The PDK used here is ASAP7 with modified .lib files: the timing, capacitance and power values were changed, while the .lef, .gds and wire RC files are unchanged. All results below are for the modified .lib, and differ from what the original PDK gives.

### config.mk
export PLATFORM = asap7
export DESIGN_NAME = riscv32ima_lsu
export DESIGN_NICKNAME = d
export VERILOG_FILES = /design/src/rtl/riscv32ima_lsu.sv
export SDC_FILE = /design/constraint.sdc
export NUM_CORES = 1
export LEC_CHECK = 0
export BUFFER_PORTS_ARGS = -buffer_cell BUFx2_ASAP7_75t_R
export CELL_PAD_IN_SITES_DETAIL_PLACEMENT = 0
export CELL_PAD_IN_SITES_GLOBAL_PLACEMENT = 1
export CORE_UTILIZATION = 41
export CORNER = TC
export CTS_CLUSTER_DIAMETER = 30
export DETAILED_ROUTE_END_ITERATION = 6
export PLACE_DENSITY = 0.94
export SYNTH_ARGS = -nofsm -noshare
export SYNTH_HDL_FRONTEND = slang
export SYNTH_SLANG_ARGS = --single-unit
export TC_NLDM_LIB_FILES = /design/modified/asap7sc7p5t_AO_RVT_TT_nldm_211120.lib /design/modified/asap7sc7p5t_INVBUF_RVT_TT_nldm_220122.lib /design/modified/asap7sc7p5t_OA_RVT_TT_nldm_211120.lib /design/modified/asap7sc7p5t_SIMPLE_RVT_TT_nldm_211120.lib /design/modified/asap7sc7p5t_SEQ_RVT_TT_nldm_220123.lib
### constraint.sdc
# times in ps, capacitances in fF
create_clock -name clk -period 310 [get_ports clk]
set_input_delay 15.5 -clock clk [delete_from_list [all_inputs] [get_ports clk]]
set_output_delay 15.5 -clock clk [all_outputs]
set_load 5 [all_outputs]
### src/rtl/riscv32ima_lsu.sv
// Load/store stage of the riscv32ima pipeline: runs one data-memory access at a time,
// aligns/extends load data, builds store strobes, and registers everything else through.
module riscv32ima_lsu #(
    parameter int ADDR_WIDTH     = 32,
    parameter int REG_ADDR_WIDTH = 5,
    parameter int REG_DATA_WIDTH = 32,
    parameter int OPCODE_WIDTH   = 7,
    parameter int FUNC3_WIDTH    = 3,
    parameter logic [OPCODE_WIDTH-1:0] LOAD  = 7'b0000011,
    parameter logic [OPCODE_WIDTH-1:0] STORE = 7'b0100011
) (
    input  logic                      clk,
    input  logic                      nrst,
    input  logic                      exe_valid,
    output logic                      exe_ready,
    input  logic [OPCODE_WIDTH-1:0]   exe_opcode,
    input  logic [FUNC3_WIDTH-1:0]    exe_func3,
    input  logic [REG_ADDR_WIDTH-1:0] exe_reg_addr,
    input  logic [REG_DATA_WIDTH-1:0] exe_result,
    input  logic [REG_DATA_WIDTH-1:0] exe_rs2,
    output logic                      dmem_valid,
    input  logic                      dmem_ready,
    output logic                      dmem_wen,
    output logic [ADDR_WIDTH-1:0]     dmem_addr,
    output logic [3:0]                dmem_wstrb,
    output logic [REG_DATA_WIDTH-1:0] dmem_wdata,
    input  logic                      dmem_rvalid,
    input  logic [REG_DATA_WIDTH-1:0] dmem_rdata,
    output logic                      lsu_valid,
    input  logic                      lsu_ready,
    output logic [OPCODE_WIDTH-1:0]   lsu_opcode,
    output logic [REG_ADDR_WIDTH-1:0] lsu_reg_addr,
    output logic [REG_DATA_WIDTH-1:0] lsu_mem_addr,
    output logic [REG_DATA_WIDTH-1:0] lsu_data,
    output logic                      lsu_fault
);
    typedef enum logic [1:0] {IDLE, REQ, WAIT, OUT} state_t;

    state_t                    state;
    logic [FUNC3_WIDTH-1:0]    func3;
    logic                      accept;
    logic                      is_store;
    logic                      is_mem;
    logic                      aligned;
    logic [3:0]                strb;
    logic [REG_DATA_WIDTH-1:0] wdata;
    logic [REG_DATA_WIDTH-1:0] shifted;
    logic [REG_DATA_WIDTH-1:0] load_data;

    assign exe_ready = (state == IDLE) || (state == OUT && lsu_ready);
    assign accept    = exe_valid && exe_ready;
    assign is_store  = (exe_opcode == STORE);
    assign is_mem    = (exe_opcode == LOAD) || is_store;

    // Alignment, strobe and lane-replicated store data from the incoming instruction
    always_comb begin
        aligned = 1'b0;
        strb    = 4'b1111;
        wdata   = exe_rs2;
        case (exe_func3[1:0])
            2'b00: begin
                aligned = 1'b1;
                strb    = 4'b0001 << exe_result[1:0];
                wdata   = {4{exe_rs2[7:0]}};
            end
            2'b01: begin
                aligned = !exe_result[0];
                strb    = 4'b0011 << exe_result[1:0];
                wdata   = {2{exe_rs2[15:0]}};
            end
            2'b10:   aligned = (exe_result[1:0] == 2'b00);
            default: aligned = 1'b0;
        endcase
    end

    assign shifted = dmem_rdata >> {lsu_mem_addr[1:0], 3'b000};

    always_comb begin
        case (func3)
            3'b000:  load_data = {{(REG_DATA_WIDTH-8){shifted[7]}}, shifted[7:0]};
            3'b100:  load_data = {{(REG_DATA_WIDTH-8){1'b0}}, shifted[7:0]};
            3'b001:  load_data = {{(REG_DATA_WIDTH-16){shifted[15]}}, shifted[15:0]};
            3'b101:  load_data = {{(REG_DATA_WIDTH-16){1'b0}}, shifted[15:0]};
            default: load_data = shifted;
        endcase
    end

    always_ff @(posedge clk) begin
        if (!nrst) begin
            state        <= IDLE;
            func3        <= '0;
            dmem_valid   <= 1'b0;
            dmem_wen     <= 1'b0;
            dmem_addr    <= '0;
            dmem_wstrb   <= '0;
            dmem_wdata   <= '0;
            lsu_valid    <= 1'b0;
            lsu_opcode   <= '0;
            lsu_reg_addr <= '0;
            lsu_mem_addr <= '0;
            lsu_data     <= '0;
            lsu_fault    <= 1'b0;
        end else begin
            case (state)
                IDLE, OUT: begin
                    // OUT with lsu_ready doubles as IDLE so pass-through runs back to back
                    if (accept) begin
                        func3        <= exe_func3;
                        lsu_opcode   <= exe_opcode;
                        lsu_reg_addr <= exe_reg_addr;
                        lsu_mem_addr <= exe_result;
                        lsu_fault    <= 1'b0;
                        if (is_mem && aligned) begin
                            state      <= REQ;
                            lsu_valid  <= 1'b0;
                            lsu_data   <= exe_result;
                            dmem_valid <= 1'b1;
                            dmem_wen   <= is_store;
                            dmem_addr  <= {exe_result[ADDR_WIDTH-1:2], 2'b00};
                            dmem_wstrb <= is_store ? strb : 4'b0000;
                            dmem_wdata <= wdata;
                        end else begin
                            state     <= OUT;
                            lsu_valid <= 1'b1;
                            lsu_fault <= is_mem;
                            lsu_data  <= is_mem ? '0 : exe_result;
                        end
                    end else if (state == OUT && lsu_ready) begin
                        state     <= IDLE;
                        lsu_valid <= 1'b0;
                    end
                end
                REQ: begin
                    if (dmem_ready) begin
                        dmem_valid <= 1'b0;
                        dmem_wen   <= 1'b0;
                        dmem_wstrb <= '0;
                        if (dmem_wen) begin
                            state     <= OUT;
                            lsu_valid <= 1'b1;
                        end else begin
                            state <= WAIT;
                        end
                    end
                end
                WAIT: begin
                    if (dmem_rvalid) begin
                        state     <= OUT;
                        lsu_valid <= 1'b1;
                        lsu_data  <= load_data;
                    end
                end
                default: state <= IDLE;
            endcase
        end
    end
endmodule

### asap7_excerpts/config.mk
# Excerpt of asap7/config.mk
# The design's config.mk overrides what is set with ?=.
export DONT_USE_CELLS          = *x1p*_ASAP7* *xp*_ASAP7*
export DONT_USE_CELLS          += SDF* ICG*
export MIN_ROUTING_LAYER       ?= M2
export MIN_CLK_ROUTING_LAYER   ?= M4
export MAX_ROUTING_LAYER       ?= M7
### asap7_excerpts/tech.lef
# Excerpt of asap7/lef/asap7_tech_1x_201209.lef
LAYER M1
  TYPE ROUTING ;
  DIRECTION VERTICAL ;
  PITCH 0.036 ;
  WIDTH 0.018 ;
END M1
LAYER M2
  TYPE ROUTING ;
  DIRECTION HORIZONTAL ;
  WIDTH 0.018 ;
  PITCH 0.045 0.036 ;
END M2
LAYER M3
  TYPE ROUTING ;
  DIRECTION VERTICAL ;
  PITCH 0.036 ;
  WIDTH 0.018 ;
END M3
LAYER M4
  TYPE ROUTING ;
  DIRECTION HORIZONTAL ;
  PITCH 0.048 ;
  WIDTH 0.024 ;
END M4
LAYER M5
  TYPE ROUTING ;
  DIRECTION VERTICAL ;
  PITCH 0.048 ;
  WIDTH 0.024 ;
END M5
LAYER M6
  TYPE ROUTING ;
  DIRECTION HORIZONTAL ;
  PITCH 0.064 ;
  WIDTH 0.032 ;
END M6
LAYER M7
  TYPE ROUTING ;
  DIRECTION VERTICAL ;
  PITCH 0.064 ;
  WIDTH 0.032 ;
  TYPE ROUTING ;
  DIRECTION VERTICAL ;
END M7
# Excerpt of asap7/lef/asap7sc7p5t_28_R_1x_220121a.lef
SITE asap7sc7p5t
  CLASS CORE ;
  SIZE 0.054 BY 0.270 ;
END asap7sc7p5t
### asap7_excerpts/setRC.tcl
# Excerpt of asap7/setRC.tcl
# Resistance in kohm and capacitance in fF, per um of wire. Final timing uses extracted values instead.
set_layer_rc -layer M2 -resistance 4.62311E-02 -capacitance 1.84542E-01
set_layer_rc -layer M3 -resistance 3.63251E-02 -capacitance 1.53955E-01
set_layer_rc -layer M4 -resistance 2.03083E-02 -capacitance 1.89434E-01
set_layer_rc -layer M5 -resistance 1.93005E-02 -capacitance 1.71593E-01
set_layer_rc -layer M6 -resistance 1.18619E-02 -capacitance 1.76146E-01
set_layer_rc -layer M7 -resistance 1.25311E-02 -capacitance 1.47030E-01
set_wire_rc -signal -resistance 3.23151E-02 -capacitance 1.73323E-01
set_wire_rc -clock -resistance 5.13971E-02 -capacitance 1.44549E-01
### asap7_excerpts/modified/cells.lib
/* modified .lib (not the original values) */
/* Excerpt of the modified library that the flow read. It holds, for a selection of cell families,
   the type with the most instances after synthesis of run 1. It also covers part of the worst setup
   path after synthesis of run 1. Delay tables are given for some arcs of that path, cut to the rows
   and columns near its slews and loads. Of an arc's conditions, only those that set its delay on
   the path are kept. The other tables are samples, cut to their first index points. Units and
   nominal conditions, the same in each file, are given once. Everything else is left out. */
/* /design/modified/asap7sc7p5t_AO_RVT_TT_nldm_211120.lib (modified) */
library (asap7sc7p5t_AO_RVT_TT_nldm_211120) {
  delay_model : table_lookup;
  capacitive_load_unit (1,ff);
  leakage_power_unit : "1pW";
  time_unit : "1ps";
  voltage_unit : "1V";
  nom_voltage : 0.7;
  lu_table_template (delay_template_7x7_x1) {
    variable_1 : input_net_transition;
    variable_2 : total_output_net_capacitance;
  }
  cell (AO21x1_ASAP7_75t_R) {
    area : 0.08748;
    leakage_power () {
      value : 275.426;
    }
    pin (Y) {
      direction : output;
      function : "(A1 * A2) + (B)";
      timing () {
        related_pin : "B";
        timing_sense : positive_unate;
        timing_type : combinational;
        when : "(!A1 * A2)";
        cell_rise (delay_template_7x7_x1) {
          index_1 ("20, 40");
          index_2 ("0.72, 1.44, 2.88");
          values ( \
            "16.4499, 19.209, 24.4281", \
            "20.1403, 22.9432, 28.2185" \
          );
        }
      }
    }
    pin (A1) {
      direction : input;
      capacitance : 0.539344;
    }
    pin (A2) {
      direction : input;
      capacitance : 0.552919;
    }
    pin (B) {
      direction : input;
      capacitance : 0.553615;
    }
  }
}
/* /design/modified/asap7sc7p5t_INVBUF_RVT_TT_nldm_220122.lib (modified) */
library (asap7sc7p5t_INVBUF_RVT_TT_nldm_211120) {
  lu_table_template (delay_template_7x7_x1) {
    variable_1 : input_net_transition;
    variable_2 : total_output_net_capacitance;
  }
  power_lut_template (power_template_7x7_x1) {
    variable_1 : input_transition_time;
    variable_2 : total_output_net_capacitance;
  }
  cell (BUFx2_ASAP7_75t_R) {
    area : 0.0729;
    leakage_power () {
      value : 253.752;
    }
    pin (Y) {
      direction : output;
      function : "A";
      timing () {
        related_pin : "A";
        timing_sense : positive_unate;
        timing_type : combinational;
        cell_rise (delay_template_7x7_x1) {
          index_1 ("5, 10");
          index_2 ("1.44, 2.88, 5.76");
          values ( \
            "14.911, 17.8304, 23.0911", \
            "16.4762, 19.3343, 24.6914" \
          );
        }
      }
      internal_power () {
        related_pin : "A";
        rise_power (power_template_7x7_x1) {
          index_1 ("5, 10, 20");
          index_2 ("1.44, 2.88, 5.76");
          values ( \
            "0.156414, 0.163894, 0.170648", \
            "0.153133, 0.159992, 0.167641", \
            "0.146305, 0.150683, 0.155595" \
          );
        }
      }
    }
    pin (A) {
      direction : input;
      capacitance : 0.507565;
    }
  }
  cell (INVx1_ASAP7_75t_R) {
    area : 0.04374;
    leakage_power () {
      value : 68.0412;
    }
    pin (Y) {
      direction : output;
      function : "!A";
      timing () {
        related_pin : "A";
        timing_sense : negative_unate;
        timing_type : combinational;
        cell_rise (delay_template_7x7_x1) {
          index_1 ("5, 10");
          index_2 ("0.72, 1.44, 2.88");
          values ( \
            "7.18344, 10.2349, 16.1985", \
            "9.04733, 12.0805, 18.0054" \
          );
        }
      }
    }
    pin (A) {
      direction : input;
      capacitance : 0.533138;
    }
  }
}
/* /design/modified/asap7sc7p5t_OA_RVT_TT_nldm_211120.lib (modified) */
library (asap7sc7p5t_OA_RVT_TT_nldm_211120) {
  lu_table_template (delay_template_7x7_x1) {
    variable_1 : input_net_transition;
    variable_2 : total_output_net_capacitance;
  }
  power_lut_template (power_template_7x7_x1) {
    variable_1 : input_transition_time;
    variable_2 : total_output_net_capacitance;
  }
  cell (OA211x2_ASAP7_75t_R) {
    area : 0.11664;
    leakage_power () {
      value : 202.811;
    }
    pin (Y) {
      direction : output;
      function : "(A1 * B * C) + (A2 * B * C)";
      internal_power () {
        related_pin : "C";
        when : "(!A1 * A2 * B)";
        rise_power (power_template_7x7_x1) {
          index_1 ("5, 10, 20");
          index_2 ("1.44, 2.88");
          values ( \
            "0.140487, 0.145102", \
            "0.139016, 0.143734", \
            "0.137968, 0.142324" \
          );
        }
      }
    }
    pin (A1) {
      direction : input;
      capacitance : 0.395355;
    }
    pin (A2) {
      direction : input;
      capacitance : 0.418695;
    }
    pin (B) {
      direction : input;
      capacitance : 0.318988;
    }
    pin (C) {
      direction : input;
      capacitance : 0.327608;
    }
  }
  cell (OA21x2_ASAP7_75t_R) {
    area : 0.10206;
    pin (Y) {
      direction : output;
      function : "(A1 * B) + (A2 * B)";
      timing () {
        related_pin : "A1";
        timing_sense : positive_unate;
        timing_type : combinational;
        cell_rise (delay_template_7x7_x1) {
          index_1 ("10, 20");
          index_2 ("1.44, 2.88");
          values ( \
            "15.7861, 18.3588", \
            "18.097, 20.6306" \
          );
        }
      }
    }
    pin (A1) {
      direction : input;
      capacitance : 0.449294;
    }
    pin (A2) {
      direction : input;
      capacitance : 0.473762;
    }
    pin (B) {
      direction : input;
      capacitance : 0.46385;
    }
  }
}
/* /design/modified/asap7sc7p5t_SIMPLE_RVT_TT_nldm_211120.lib (modified) */
library (asap7sc7p5t_SIMPLE_RVT_TT_nldm_211120) {
  lu_table_template (delay_template_7x7_x1) {
    variable_1 : input_net_transition;
    variable_2 : total_output_net_capacitance;
  }
  cell (AND2x2_ASAP7_75t_R) {
    area : 0.08748;
    leakage_power () {
      value : 256.134;
    }
    pin (Y) {
      direction : output;
      function : "(A * B)";
    }
    pin (A) {
      direction : input;
      capacitance : 0.483326;
    }
    pin (B) {
      direction : input;
      capacitance : 0.526322;
    }
  }
  cell (AND3x1_ASAP7_75t_R) {
    area : 0.08748;
    pin (Y) {
      direction : output;
      function : "(A * B * C)";
      timing () {
        related_pin : "B";
        timing_sense : positive_unate;
        timing_type : combinational;
        cell_rise (delay_template_7x7_x1) {
          index_1 ("20, 40");
          index_2 ("2.88, 5.76");
          values ( \
            "44.193, 58.4886", \
            "49.1775, 63.5591" \
          );
        }
      }
    }
    pin (A) {
      direction : input;
      capacitance : 0.589755;
    }
    pin (B) {
      direction : input;
      capacitance : 0.553015;
    }
    pin (C) {
      direction : input;
      capacitance : 0.55229;
    }
  }
  cell (NAND2x1_ASAP7_75t_R) {
    area : 0.08748;
    leakage_power () {
      value : 124.08;
    }
    pin (Y) {
      direction : output;
      function : "(!A) + (!B)";
      timing () {
        related_pin : "A";
        timing_sense : negative_unate;
        timing_type : combinational;
        cell_rise (delay_template_7x7_x1) {
          index_1 ("5, 10");
          index_2 ("0.72, 1.44, 2.88");
          values ( \
            "10.5846, 13.6081, 19.5053", \
            "12.3343, 15.4571, 21.3345" \
          );
        }
      }
    }
    pin (A) {
      direction : input;
      capacitance : 0.891165;
    }
    pin (B) {
      direction : input;
      capacitance : 0.891298;
    }
  }
  cell (NOR2x1_ASAP7_75t_R) {
    area : 0.08748;
    leakage_power () {
      value : 182.179;
    }
    pin (Y) {
      direction : output;
      function : "(!A * !B)";
      timing () {
        related_pin : "A";
        timing_sense : negative_unate;
        timing_type : combinational;
        cell_rise (delay_template_7x7_x1) {
          index_1 ("5, 10, 20");
          index_2 ("0.72, 1.44, 2.88");
          values ( \
            "9.78094, 12.7377, 18.5626", \
            "11.3655, 14.3456, 20.2008", \
            "13.8814, 17.1975, 23.0841" \
          );
        }
      }
    }
    pin (A) {
      direction : input;
      capacitance : 0.951292;
    }
    pin (B) {
      direction : input;
      capacitance : 0.966321;
    }
  }
  cell (OR2x2_ASAP7_75t_R) {
    area : 0.08748;
    leakage_power () {
      value : 258.32;
    }
    pin (Y) {
      direction : output;
      function : "(A) + (B)";
      timing () {
        related_pin : "A";
        timing_sense : positive_unate;
        timing_type : combinational;
        cell_rise (delay_template_7x7_x1) {
          index_1 ("5, 10");
          index_2 ("1.44, 2.88");
          values ( \
            "18.1294, 21.4352", \
            "19.858, 23.1794" \
          );
        }
      }
    }
    pin (A) {
      direction : input;
      capacitance : 0.57259;
    }
    pin (B) {
      direction : input;
      capacitance : 0.588463;
    }
  }
  cell (TIELOx1_ASAP7_75t_R) {
    area : 0.04374;
    leakage_power () {
      value : 3.36085;
    }
    pin (L) {
      direction : output;
      function : "0";
    }
  }
}
/* /design/modified/asap7sc7p5t_SEQ_RVT_TT_nldm_220123.lib (modified) */
library (asap7sc7p5t_SEQ_RVT_TT_nldm_220123) {
  lu_table_template (delay_template_7x7) {
    variable_1 : input_net_transition;
    variable_2 : total_output_net_capacitance;
  }
  power_lut_template (passive_power_template_7x1) {
    variable_1 : input_transition_time;
  }
  cell (DFFHQNx1_ASAP7_75t_R) {
    area : 0.2916;
    leakage_power () {
      value : 369.877;
    }
    pin (QN) {
      direction : output;
      function : "IQN";
      timing () {
        related_pin : "CLK";
        timing_sense : non_unate;
        timing_type : rising_edge;
        cell_rise (delay_template_7x7) {
          index_1 ("5, 10, 20");
          index_2 ("1.44, 2.88, 5.76");
          values ( \
            "46.5827, 53.7254, 65.7023", \
            "48.1407, 55.285, 67.2602", \
            "51.0745, 58.2179, 70.1941" \
          );
        }
      }
    }
    pin (CLK) {
      direction : input;
      capacitance : 0.450999;
      internal_power () {
        when : "(!D * !QN)";
        fall_power (passive_power_template_7x1) {
          index_1 ("5, 10, 20");
          values ( \
            "0.4935, 0.490548, 0.485475" \
          );
        }
      }
    }
    pin (D) {
      direction : input;
      capacitance : 0.530881;
    }
    ff (IQN,IQNN) {
      clocked_on : "CLK";
      next_state : "!D";
    }
  }
}
(results with the modified .lib)
Yosys cells after proc, flatten, opt, wreduce, memory -nomap -nowiden
Index checks and enable logic that the tools add are counted.

word-level totals
  register bits = 151
  input bits = 117
  output and inout bits = 149
  word-level logic and storage cells = 87

operators by class
  shift operators = 3
  equality and inequality tests = 16
  muxes and demuxes = 36
  reductions and logical operators = 19

operator list
  cell                                             count
  2-to-1 mux 32 bit                                4
  case mux 32 bit (2 select lines)                 2
  case mux 32 bit (4 select lines)                 1
  right shift 32 x 5 -> 32 bit                     1
  2-to-1 mux 4 bit                                 4
  case mux 4 bit (2 select lines)                  2
  2-to-1 mux 1 bit                                 13
  2-to-1 mux 2 bit                                 5
  != test 2 bit, second input constant             5
  AND reduction 3 bit                              3
  AND reduction 4 bit                              2
  == test 7 x 2 -> 1 bit, second input constant    1
  == test 7 x 6 -> 1 bit, second input constant    1
  == test 2 bit, second input constant             3
  == test 3 bit, second input constant             2
  logical NOT 2 bit                                3
  case mux 1 bit (3 select lines)                  2
  case mux 2 bit (3 select lines)                  1
  == test 2 x 1 -> 1 bit, second input constant    2
  case mux 1 bit (2 select lines)                  2
  nonzero test 2 bit                               2
  << shifter 1 x 2 -> 4 bit, first input constant  1
  << shifter 2 x 2 -> 4 bit, first input constant  1
  == test 3 x 1 -> 1 bit, second input constant    1
  other kinds (7)                                  10

Longest topological paths before layout
Gate-level depths: netlist of run 1.

  word-level depth = 6
  gate-level depth with buffers = 9
  gate-level depth less buffers = 5

Least setup slack after synthesis of run 1
No wires, ideal clock.

  kind = register to register
  start point = reg state[0]
  end point = reg lsu_data[10]
  setup time = 18.2 ps
  required time = 291.8 ps
  data arrival time = 245.4 ps
  slack = 46.4 ps
  cell stages (with the launch flop) = 7
  cells stage by stage = DFFHQNx1 > AND3x2 > AO21x1 > OA21x2 > BUFx2 > AND3x1 > AO221x1

between the ends
  longest elaborated chain between the ends = 6
  elaborated cells on any way between the ends = 12
  those cells by class = eq/ne (4); mux (1); reduce/logical (7)

ends and longest elaborated chain
  what                           line     RTL
  from (decl)                    39       state_t state;
  from (signal assigned)         90       state <= IDLE;
  from (signal assigned)         114      state <= REQ;
  from (signal assigned)         123      state <= OUT;
  == test 2 bit                  50, 104
  logical AND 1 bit              50       assign exe_ready = (state == IDLE) || (state == OUT && lsu_ready);
  logical OR 1 bit               50
  logical AND 1 bit              51       assign accept = exe_valid && exe_ready;
  != test 2 bit (no line)        n/a
  AND reduction 3 bit (no line)  n/a
  to (signal assigned)           116      lsu_data <= exe_result;
  to (signal assigned)           126      lsu_data <= is_mem ? '0 : exe_result;
  to (signal assigned)           150      lsu_data <= load_data;
  to (decl)                      34       output logic [REG_DATA_WIDTH-1:0] lsu_data,

Parallel ways exist; a longest one is shown, timed or not.
A chain may end at the register's enable or synchronous reset.

Worst setup path in the final report of run 1
  start point = reg state[0]
  end point = reg lsu_data[25]

Same word-level chain as after synthesis.

Use of the excerpt's cells after synthesis of run 1
cells by type
  library cell                   count  area (sq um)
  INVx1                          155    6.780
  DFFHQNx1                       151    44.032
  BUFx2                          140    10.206
  OA211x2                        121    14.113
  AO21x1                         113    9.885
  OR2x2                          91     7.961
  AND2x2                         52     4.549
  NAND2x1                        18     1.575
  OA21x2                         11     1.123
  AND3x1                         6      0.525
  NOR2x1                         4      0.350
  TIELOx1                        1      0.044
  types not in the excerpt (21)  163    19.843
  total                          1026   120.985

Slew, load and delay along the worst setup path after synthesis of run 1
No wires, ideal clock.

start of the path
  kind = register to register
  launch clock arrival = 0.0 ps

arc by arc
  library cell  timing arc  edge in and out  input slew (ps)  output load (fF)  arc delay (ps)
  DFFHQNx1      CLK -> QN   rise -> rise     0.0              4.16              57.5
  AND3x2        B -> Y      rise -> rise     42.9             3.28              50.2
  AO21x1        B -> Y      rise -> rise     27.9             1.87              22.2
  OA21x2        A1 -> Y     rise -> rise     18.8             0.51              16.2
  BUFx2         A -> Y      rise -> rise     6.2              4.95              22.0
  AND3x1        B -> Y      rise -> rise     22.1             3.51              47.9
  AO221x1       B1 -> Y     rise -> rise     43.9             0.53              29.4

end of the path
  data arrival time = 245.4 ps
  required time = 291.8 ps
  slack = 46.4 ps

(results with the modified .lib)
==> flow_summary.yaml, run 1 <==
outcome:
  status: "finished, final reports clean"
power:
  p_sw_share_pct: 39.1
  power_frac_seq_pct: 32.6
  power_frac_comb_pct: 42.2
  p_clk_share_pct: 25.2
  power_density_nw_per_um2: 14900
  peakVddDrop_mv: 4.04
  p_int_mw: 1.30
  p_leak_nw: 238
  power.switching_uw: 834
place:
  place.gp.congestion: 0.560
  place_ws_ps: 34.1
  placedCellCount: 1228
  hpwl_mm: 2.30
  portBuffers: 263
  postPlaceCellArea_um2: 129
drt:
  drt_wl_total_mm: 3.07
  drtPass1Iterations: 4
  dr_total_vias: 9677
  wl_per_cell_um: 2.25
  vias_per_cell: 7.08
  drc_errors: 0
  drtAntennaViolNets: 0
  drt_iter0_markers: 234
worst_setup_path:
  start_kind: "flip-flop"
  worstReg2RegStart: "state[0]"
  cp.arrival_ps: 360
  critPathMaxFanout: 30
  worstReg2RegEnd: "lsu_data[25]"
  required_ps: 375
  cp-end-kind: "flip-flop"
  ff2ff_setup_slack_ps: 15
  worst-setup-path-type: "flip-flop to flip-flop"
  reg2reg_depth: 6
clocking:
  cts_root_buf: "BUFx4"
  hold_buffers: 102
  cts_resized: 0
  clk_pin_slew_ps: 14
  clockBufferDepth: 2
  cts_max_level: 4
  tritoncts: "done"
  clock-sinks: 151
  clock_latency_ps: 70
  cts_setup_buffers: 0
  cts_made_buffers: 17
worst_hold_path:
  hp-class: "input port to flip-flop"
  whs_path_depth: 4
  worstHoldEndpoint: "lsu_data[6]"
  min_from: "exe_result[6]"
synthesis:
  yosysSeqAreaShare_pct: 36.4
  ys.flop_type: "DFFHQNx1"
  avgSynthCellArea_um2: 0.118
  synth-seq-cells: 151
  ys_top_cells_by_area: "DFFHQNx1, OA211x2, BUFx2"
  yosys-top-cells-count: "INVx1, DFFHQNx1, BUFx2"
  synthAdderAreaFrac_pct: 0
  synth-xor-area-share_pct: 0
  synth_cell_types: 33
  synth_warnings: 1
  postSynthCellCount: 1026
  syn-cell-area_um2: 121
  synth_compound_area_share_pct: 30.2
  synth_comb_area_leader: "compound AO/OA/AOI/OAI gates"
  synth.most_common_cell: "INVx1"
  async_flop_share_pct: 0
  synth_simple_gate_area_share_pct: 13.7
  yosysTopAreaCellShare_pct: 36.4
  synth_top_area_cell: "DFFHQNx1"
grt:
  grt_pass1_vias: 8977
  grt_max_degree: 62
  grt_pass1_wl_mm: 4.60
  grtUsagem4_pct: 3.74
  grt_use_m3_pct: 19.6
  overflow: 0
  grt_use_total_pct: 9.88
  gr-usage-m2_pct: 21.5
  grt_busiest_layer: "M2"
timing:
  fin_tns_setup_ps: 0
  timing.final.ws_setup_ps: 15.1
  worst_pin_slew_ps: 109
  slew_headroom_pct: 65.8
  skew_ps: 4.48
  timing.hold.ws_ps: 2.93
  rsz0062_at_grt: "no"
  drv_slew: 0
  finalCriticalPeriod_ps: 295
  clock.fmax_ghz: 3.39
  min_period_over_period_pct: 95.1
  finalHoldViolCount: 0
  finalSetupViolCount: 0
die:
  start_util_pct: 41.6
  die_h_um: 19.2
  die_area_um2: 368
  coreArea_um2: 291
  pin_count: 266
  die_x_um: 19.2
  rows: 63
cells_and_area:
  final_cells: 1367
  fin_area_um2: 143
  antenna_cells: 0
  drive_gt1_share_pct: 58.3
  layout.nets: 1346
  area_growth_pct: 17.9
job:
  drv_cap: 0
[registers in the layout, summed over array words and instances, names as in the netlist]
name	flops
lsu_reg_addr	5
lsu_fault	1
lsu_mem_addr	32
lsu_opcode	7
dmem_wstrb	4
lsu_valid	1
lsu_data	32
dmem_wdata	32
dmem_wen	1
dmem_valid	1
dmem_addr	30
func3	3
state	2
[stage by stage]
| stage | utilization [%] | power (mW) |
|---|---|---|
| finish | 49.0 | 2.13 |
| global route | 49.0 | 2.20 |
| CTS | 48.8 | 2.13 |
| detailed placement | 44.3 | 1.57 |
| global placement | 44.3 | 1.56 |
| floorplan | - | 1.45 |
[worst max path at each step]
stage / startpoint / end
finish: state[0] / lsu_data[25]
global route: state[1] / lsu_data[25]
CTS: state[1] / lsu_data[30]
detailed placement: state[1] / lsu_data[12]
global placement: state[1] / lsu_data[13]
floorplan: state[0] / lsu_data[10]
[placed cells by master, fill, tap and decap left out, types with 2 or more instances in the layout]
master    count
BUFx3        22
INVx2         2
INVx5         3
INVx3         3
AO22x1        8
AOI221x1      2
AOI21x1       2
AO31x2       16
AO221x1       7
BUFx10       16
OA211x2     121
NOR2x1        4
INVx4         3
OR3x1        12
INVx1       155
AO211x2       3
TIELOx1       2
AO32x1       31
AND3x1        6
NAND2x1      18
BUFx24        3
BUFx2       372
OA21x2       11
DFFHQNx1    151
AO21x1      113
AND2x2       52
OR2x2        91
[power groups by stage]
stage / Clock, mW / Combinational (mW) / Sequential (mW)
final: 0.537 / 0.900 / 0.694
after floorplan: 0 / 0.746 / 0.705
after global placement: 0 / 0.855 / 0.708
after detailed placement: 0 / 0.861 / 0.709
after global routing: 0.558 / 0.943 / 0.699
after CTS: 0.540 / 0.900 / 0.694
[critical path: stages (launching register included)]
cell and delay, ps:
DFFHQNx1 54, BUFx3 36, AND3x1 51, NOR2x1 21, AND2x2 63, AO32x1 45
BUFx2 17
[metal layers]
| metal | up-vias | wire length, µm |
|---|---|---|
| M7 | - | 0 |
| M6 | 0 | 0 |
| M5 | 2 | 164 |
| M4 | 180 | 340 |
| M3 | 677 | 1430 |
| M2 | 5115 | 1130 |
| M1 | 3703 | - |
[cell families after synthesis]
| family | after synthesis |
|---|---|
| flip-flops | 151 |
| AO/OA/AOI/OAI | 318 |
| buffers and inverters | 368 |
| AND/OR/NAND/NOR | 188 |
| other | 1 |
[area by class of cell]
class                   count  area, µm²
repair buffers            394       29.1
clock inverters             9      0.787
clock buffers              22       4.87
tie cells                   2     0.0875
fillers                  1457        149
inverters                 157       6.90
well taps                 126       3.67
multi-input cells         506       53.1
flip-flops and latches    151       44.0
Note: power is estimated with default switching activity, not from simulation.
==> inputs of run 2 (changes only) <==
Settings changed: PLACE_DENSITY 0.94 to 0.92.
(results with the modified .lib)
==> flow_summary.yaml, run 2 (same netlist as run 1, synthesis figures left out) <==
drt:
  drtAntennaViolNets: 0
  wl_per_cell_um: 2.25
  wl_m4_um: 332
  drt_wl_total_mm: 3.09
  dr_total_vias: 9532
  drtPass1Iterations: 3
  wl_m3_mm: 1.44
  wl_m2_mm: 1.15
  drt_iter0_markers: 197
  drc_errors: 0
  vias_per_cell: 6.94
cells_and_area:
  antenna_cells: 0
  area_growth_pct: 18.9
  layout.nets: 1352
  final_cells: 1374
  final_cell_mix: "BUFx2, INVx1, DFFHQNx1, OA211x2, AO21x1"
  final_common_cell: "BUFx2"
  drive_gt1_share_pct: 58.6
  largestRegisters: "dmem_wdata x32, lsu_data x32, lsu_mem_addr x32"
grt:
  grt_max_degree: 62
  grt_pass1_wl_mm: 4.58
  overflow: 0
  grt_use_total_pct: 9.89
  grt_pass1_vias: 8931
worst_setup_path:
  critPathMaxFanout: 40
  cp.arrival_ps: 362
  worst-setup-path-type: "flip-flop to flip-flop"
  cp-end-kind: "flip-flop"
  required_ps: 373
  start_kind: "flip-flop"
power:
  p_clk_share_pct: 25.6
  peakVddDrop_mv: 4.14
  p_sw_share_pct: 39.6
  power_frac_seq_pct: 32.5
  p_leak_nw: 239
  power_density_nw_per_um2: 14900
  p_int_mw: 1.29
  power_frac_comb_pct: 41.9
  power.switching_uw: 847
clocking:
  tritoncts: "done"
  cts_root_buf: "BUFx4"
  clk_pin_slew_ps: 13
  cts_max_level: 4
  clock-sinks: 151
  cts_resized: 0
  clockBufferDepth: 2
  clock_latency_ps: 69
  cts_made_buffers: 17
timing:
  drv_slew: 0
  rsz0062_at_grt: "no"
  skew_ps: 3.98
  slew_headroom_pct: 64.7
  timing.final.ws_setup_ps: 11.6
  finalHoldViolCount: 0
  min_period_over_period_pct: 96.3
  finalSetupViolCount: 0
  fin_tns_setup_ps: 0
  finalCriticalPeriod_ps: 298
  worst_pin_slew_ps: 113
  clock.fmax_ghz: 3.35
place:
  place_ws_ps: 33.5
  place.gp.congestion: 0.557
  placedCellCount: 1228
  portBuffers: 263
  hpwl_mm: 2.34
job:
  drv_cap: 0
die:
  rows: 63
  pin_count: 266
  coreArea_um2: 291
  die_area_um2: 368
  die_h_um: 19.2
  start_util_pct: 41.6
  die_x_um: 19.2
outcome:
  status: "finished, final reports clean"
worst_hold_path:
  hp-class: "input port to flip-flop"
==> run 2: final timing paths <==
check                                   start             end  slack (ps)  cells past startpoint
worst min register to register  dmem_wstrb[1]   dmem_wstrb[1]          57                      2
worst min-delay path             exe_func3[0]        func3[0]           3                      3
worst max register to register       state[1]  dmem_wdata[31]          12                      6
worst max-delay path                 state[1]  dmem_wdata[31]          12                      6
==> run 2: stage by stage <==
| stage | util, % | instance area (µm²) | hold WS, ps | power (mW) |
|---|---|---|---|---|
| 2_1_floorplan | - | 121 | 25.6 | 1.45 |
| 6_report | 49.4 | 144 | 2.95 | 2.14 |
| 3_5_place_dp | 44.3 | 129 | 40.9 | 1.57 |
| 4_1_cts | 49.2 | 143 | 0.0827 | 2.15 |
| 5_1_grt | 49.4 | 144 | 0.315 | 2.21 |
| 3_3_place_gp | 44.3 | 129 | 40.8 | 1.57 |
==> run 2: repair_timing <==
| action | CTS | global route |
|---|---|---|
| endpoints found under the hold margin | 118 | 7 |
| hold buffers | 107 | 7 |
| endpoints found under the setup margin | 0 | 0 |
| setup buffers | 0 | 0 |
==> run 2: power groups by stage <==
| stage | logic (mW) | clock network [mW] | registers, mW |
|---|---|---|---|
| global route | 0.940 | 0.570 | 0.700 |
| floorplan | 0.746 | 0 | 0.705 |
| finish | 0.897 | 0.549 | 0.696 |
| global placement | 0.854 | 0 | 0.711 |
| CTS | 0.898 | 0.554 | 0.697 |
| detailed placement | 0.861 | 0 | 0.712 |
==> run 2: cell type report <==
type	count	area (µm²)
tap	126	3.67
clock buffer	21	4.75
timing repair buffer	400	29.6
multi-input combinational	506	53.1
inverter	157	6.90
clock inverter	11	1.74
sequential	151	44.0
tie	2	0.0875
fill	1491	147
==> run 2: metal layers <==
metal  up-vias  global-route usage [%]
M1        3716                       -
M2        4977                    21.3
M3         659                    19.6
M4         178                    3.83
M5           2                    3.72
M6           0                       0
M7           -                       0
==> run 2: critical path, stage by stage, from the launching register on <==
cell,delay (ps)
DFFHQNx1,62
AND3x2,53
AOI21x1,22
OR3x1,43
BUFx6f,25
OR3x1,39
OA211x2,24
==> inputs of run 3 (changes only) <==
==> constraint.sdc (replaced) <==
# times in ps, capacitances in fF
create_clock -name clk -period 310 [get_ports clk]
set_input_delay 62 -clock clk [delete_from_list [all_inputs] [get_ports clk]]
set_output_delay 62 -clock clk [all_outputs]
set_load 5 [all_outputs]
(results with the modified .lib)
==> flow_summary.yaml, run 3 (same netlist as run 1, synthesis figures left out) <==
outcome:
  status: "finished, final reports clean"
worst_setup_path:
  start_kind: "flip-flop"
  worstSetupStartpoint: "lsu_mem_addr[0]"
  slowest_delay_ps: 65
  cp.arrival_ps: 230
  worstReg2RegEnd: "lsu_data[5]"
  critPathMaxFanout: 23
  reg2reg_depth: 5
  required_ps: 248
  ff2ff_setup_slack_ps: 25
  worst-setup-path-type: "flip-flop to primary output"
  cp_cell_sequence: "INVx2 > BUFx3 > BUFx2"
  worstReg2RegStart: "state[0]"
  critPathSlowestCell: "DFFHQNx1"
  worstSetupEndpoint: "lsu_mem_addr[0]"
  cp-end-kind: "primary output"
cells_and_area:
  final_common_cell: "BUFx2"
  final_cell_mix: "BUFx2, INVx1, DFFHQNx1, OA211x2, AO21x1"
  utilization_pct: 46.7
  antenna_cells: 0
  area_growth_pct: 12.3
  drive_gt1_share_pct: 54.5
  fill_cells: 1504
  layout.nets: 1241
  largestRegisters: "dmem_wdata x32, lsu_data x32, lsu_mem_addr x32"
clocking:
  cts_setup_buffers: 0
  cts_max_level: 4
  clk_pin_slew_ps: 14
  hold_buffers: 0
  cts_root_buf: "BUFx4"
  clock-sinks: 151
  tritoncts: "done"
  clockBufferDepth: 2
  cts_made_buffers: 17
  cts_resized: 0
  clock_latency_ps: 70
drt:
  drt_iter0_markers: 210
  drc_errors: 0
  dr_total_vias: 9034
  drtAntennaViolNets: 0
  drtPass1Iterations: 4
  drt_wl_total_mm: 2.96
  vias_per_cell: 7.15
  wl_per_cell_um: 2.35
die:
  die_area_um2: 368
  rows: 63
  die_h_um: 19.2
  start_util_pct: 41.6
  coreArea_um2: 291
  die_x_um: 19.2
  pin_count: 266
power:
  total_power_mw: 2.10
  power_density_nw_per_um2: 15500
  p_leak_nw: 224
  peakVddDrop_mv: 3.65
place:
  hpwl_mm: 2.30
  portBuffers: 263
  place.gp.congestion: 0.563
  place_ws_ps: 24.2
timing:
  finalHoldViolCount: 0
  drv_slew: 0
  finalCriticalPeriod_ps: 292
  finalSetupViolCount: 0
  slew_headroom_pct: 52.0
  timing.final.ws_setup_ps: 18.2
  worst_pin_slew_ps: 153
  rsz0062_at_grt: "no"
  fin_tns_setup_ps: 0
  skew_ps: 4.37
  clock.fmax_ghz: 3.43
  min_period_over_period_pct: 94.1
  timing.hold.ws_ps: 14.0
grt:
  grt_max_degree: 71
  grt_pass1_wl_mm: 4.37
  overflow: 0
  grt_pass1_vias: 8245
  grt_use_total_pct: 9.52
worst_hold_path:
  min_from: "exe_func3[2]"
  hp-class: "input port to flip-flop"
job:
  drv_cap: 0
-- run 3: cell types whose count changed in the layout (fill, tap and decap cells not counted) --
cell / before / now
BUFx6f: 1 / 2
BUFx2: 378 / 265
CKINVDCx5p33: 0 / 3
INVx8: 0 / 1
INVx4: 3 / 2
CKINVDCx6p67: 3 / 0
INVx3: 3 / 2
BUFx3: 22 / 24
-- run 3: layer usage --
metal | share of wire (%) | GRT usage, % | up-vias | wire length, µm
M1 | - | - | 3494 | -
M2 | 38 | 21.2 | 4751 | 1110
M3 | 45 | 18.0 | 611 | 1330
M4 | 11 | 3.66 | 178 | 331
M5 | 6.3 | 4.06 | 0 | 186
M6 | 0 | 0 | 0 | 0
M7 | 0 | 0 | - | 0
-- run 3: worst max-delay path: cells and delay by family, from the launching register on --
| kind | cells | cell delay [ps] |
|---|---|---|
| buf+inv | 3 | 88 |
| flops | 1 | 65 |
-- run 3: how the worst min path moves through the flow --
stage,end,slack [ps],depth (start not counted)
2_1_floorplan,dmem_valid,58,2
3_3_place_gp,lsu_data[16],56,2
3_5_place_dp,lsu_data[16],57,2
4_1_cts,func3[2],12,2
5_1_grt,func3[2],10,2
6_report,func3[2],14,2
-- run 3: cell type report --
class | instances | area [µm²] | area share (%)
multi-input cells | 506 | 53.1 | 39.1
clock inverters | 10 | 1.63 | 1.20
tie cells | 2 | 0.0875 | 0.0644
repair buffers | 289 | 21.6 | 15.9
well taps | 126 | 3.67 | 2.70
clock buffers | 22 | 4.83 | 3.55
inverters | 157 | 6.90 | 5.08
flip-flops and latches | 151 | 44.0 | 32.4
-- run 3: report_power, final --
group / switching [mW] / internal (mW) / leakage [nW]
registers: 0.0338 / 0.660 / 54.1
logic: 0.556 / 0.301 / 154
clock network: 0.242 / 0.307 / 15.3
total: 0.832 / 1.27 / 224
-- run 3: metrics by stage --
stage               std cells  instance area (µm²)
floorplan                1027                  121
global placement         1231                  129
detailed placement       1231                  129
CTS                      1263                  136
global route             1263                  136
finish                   1263                  136
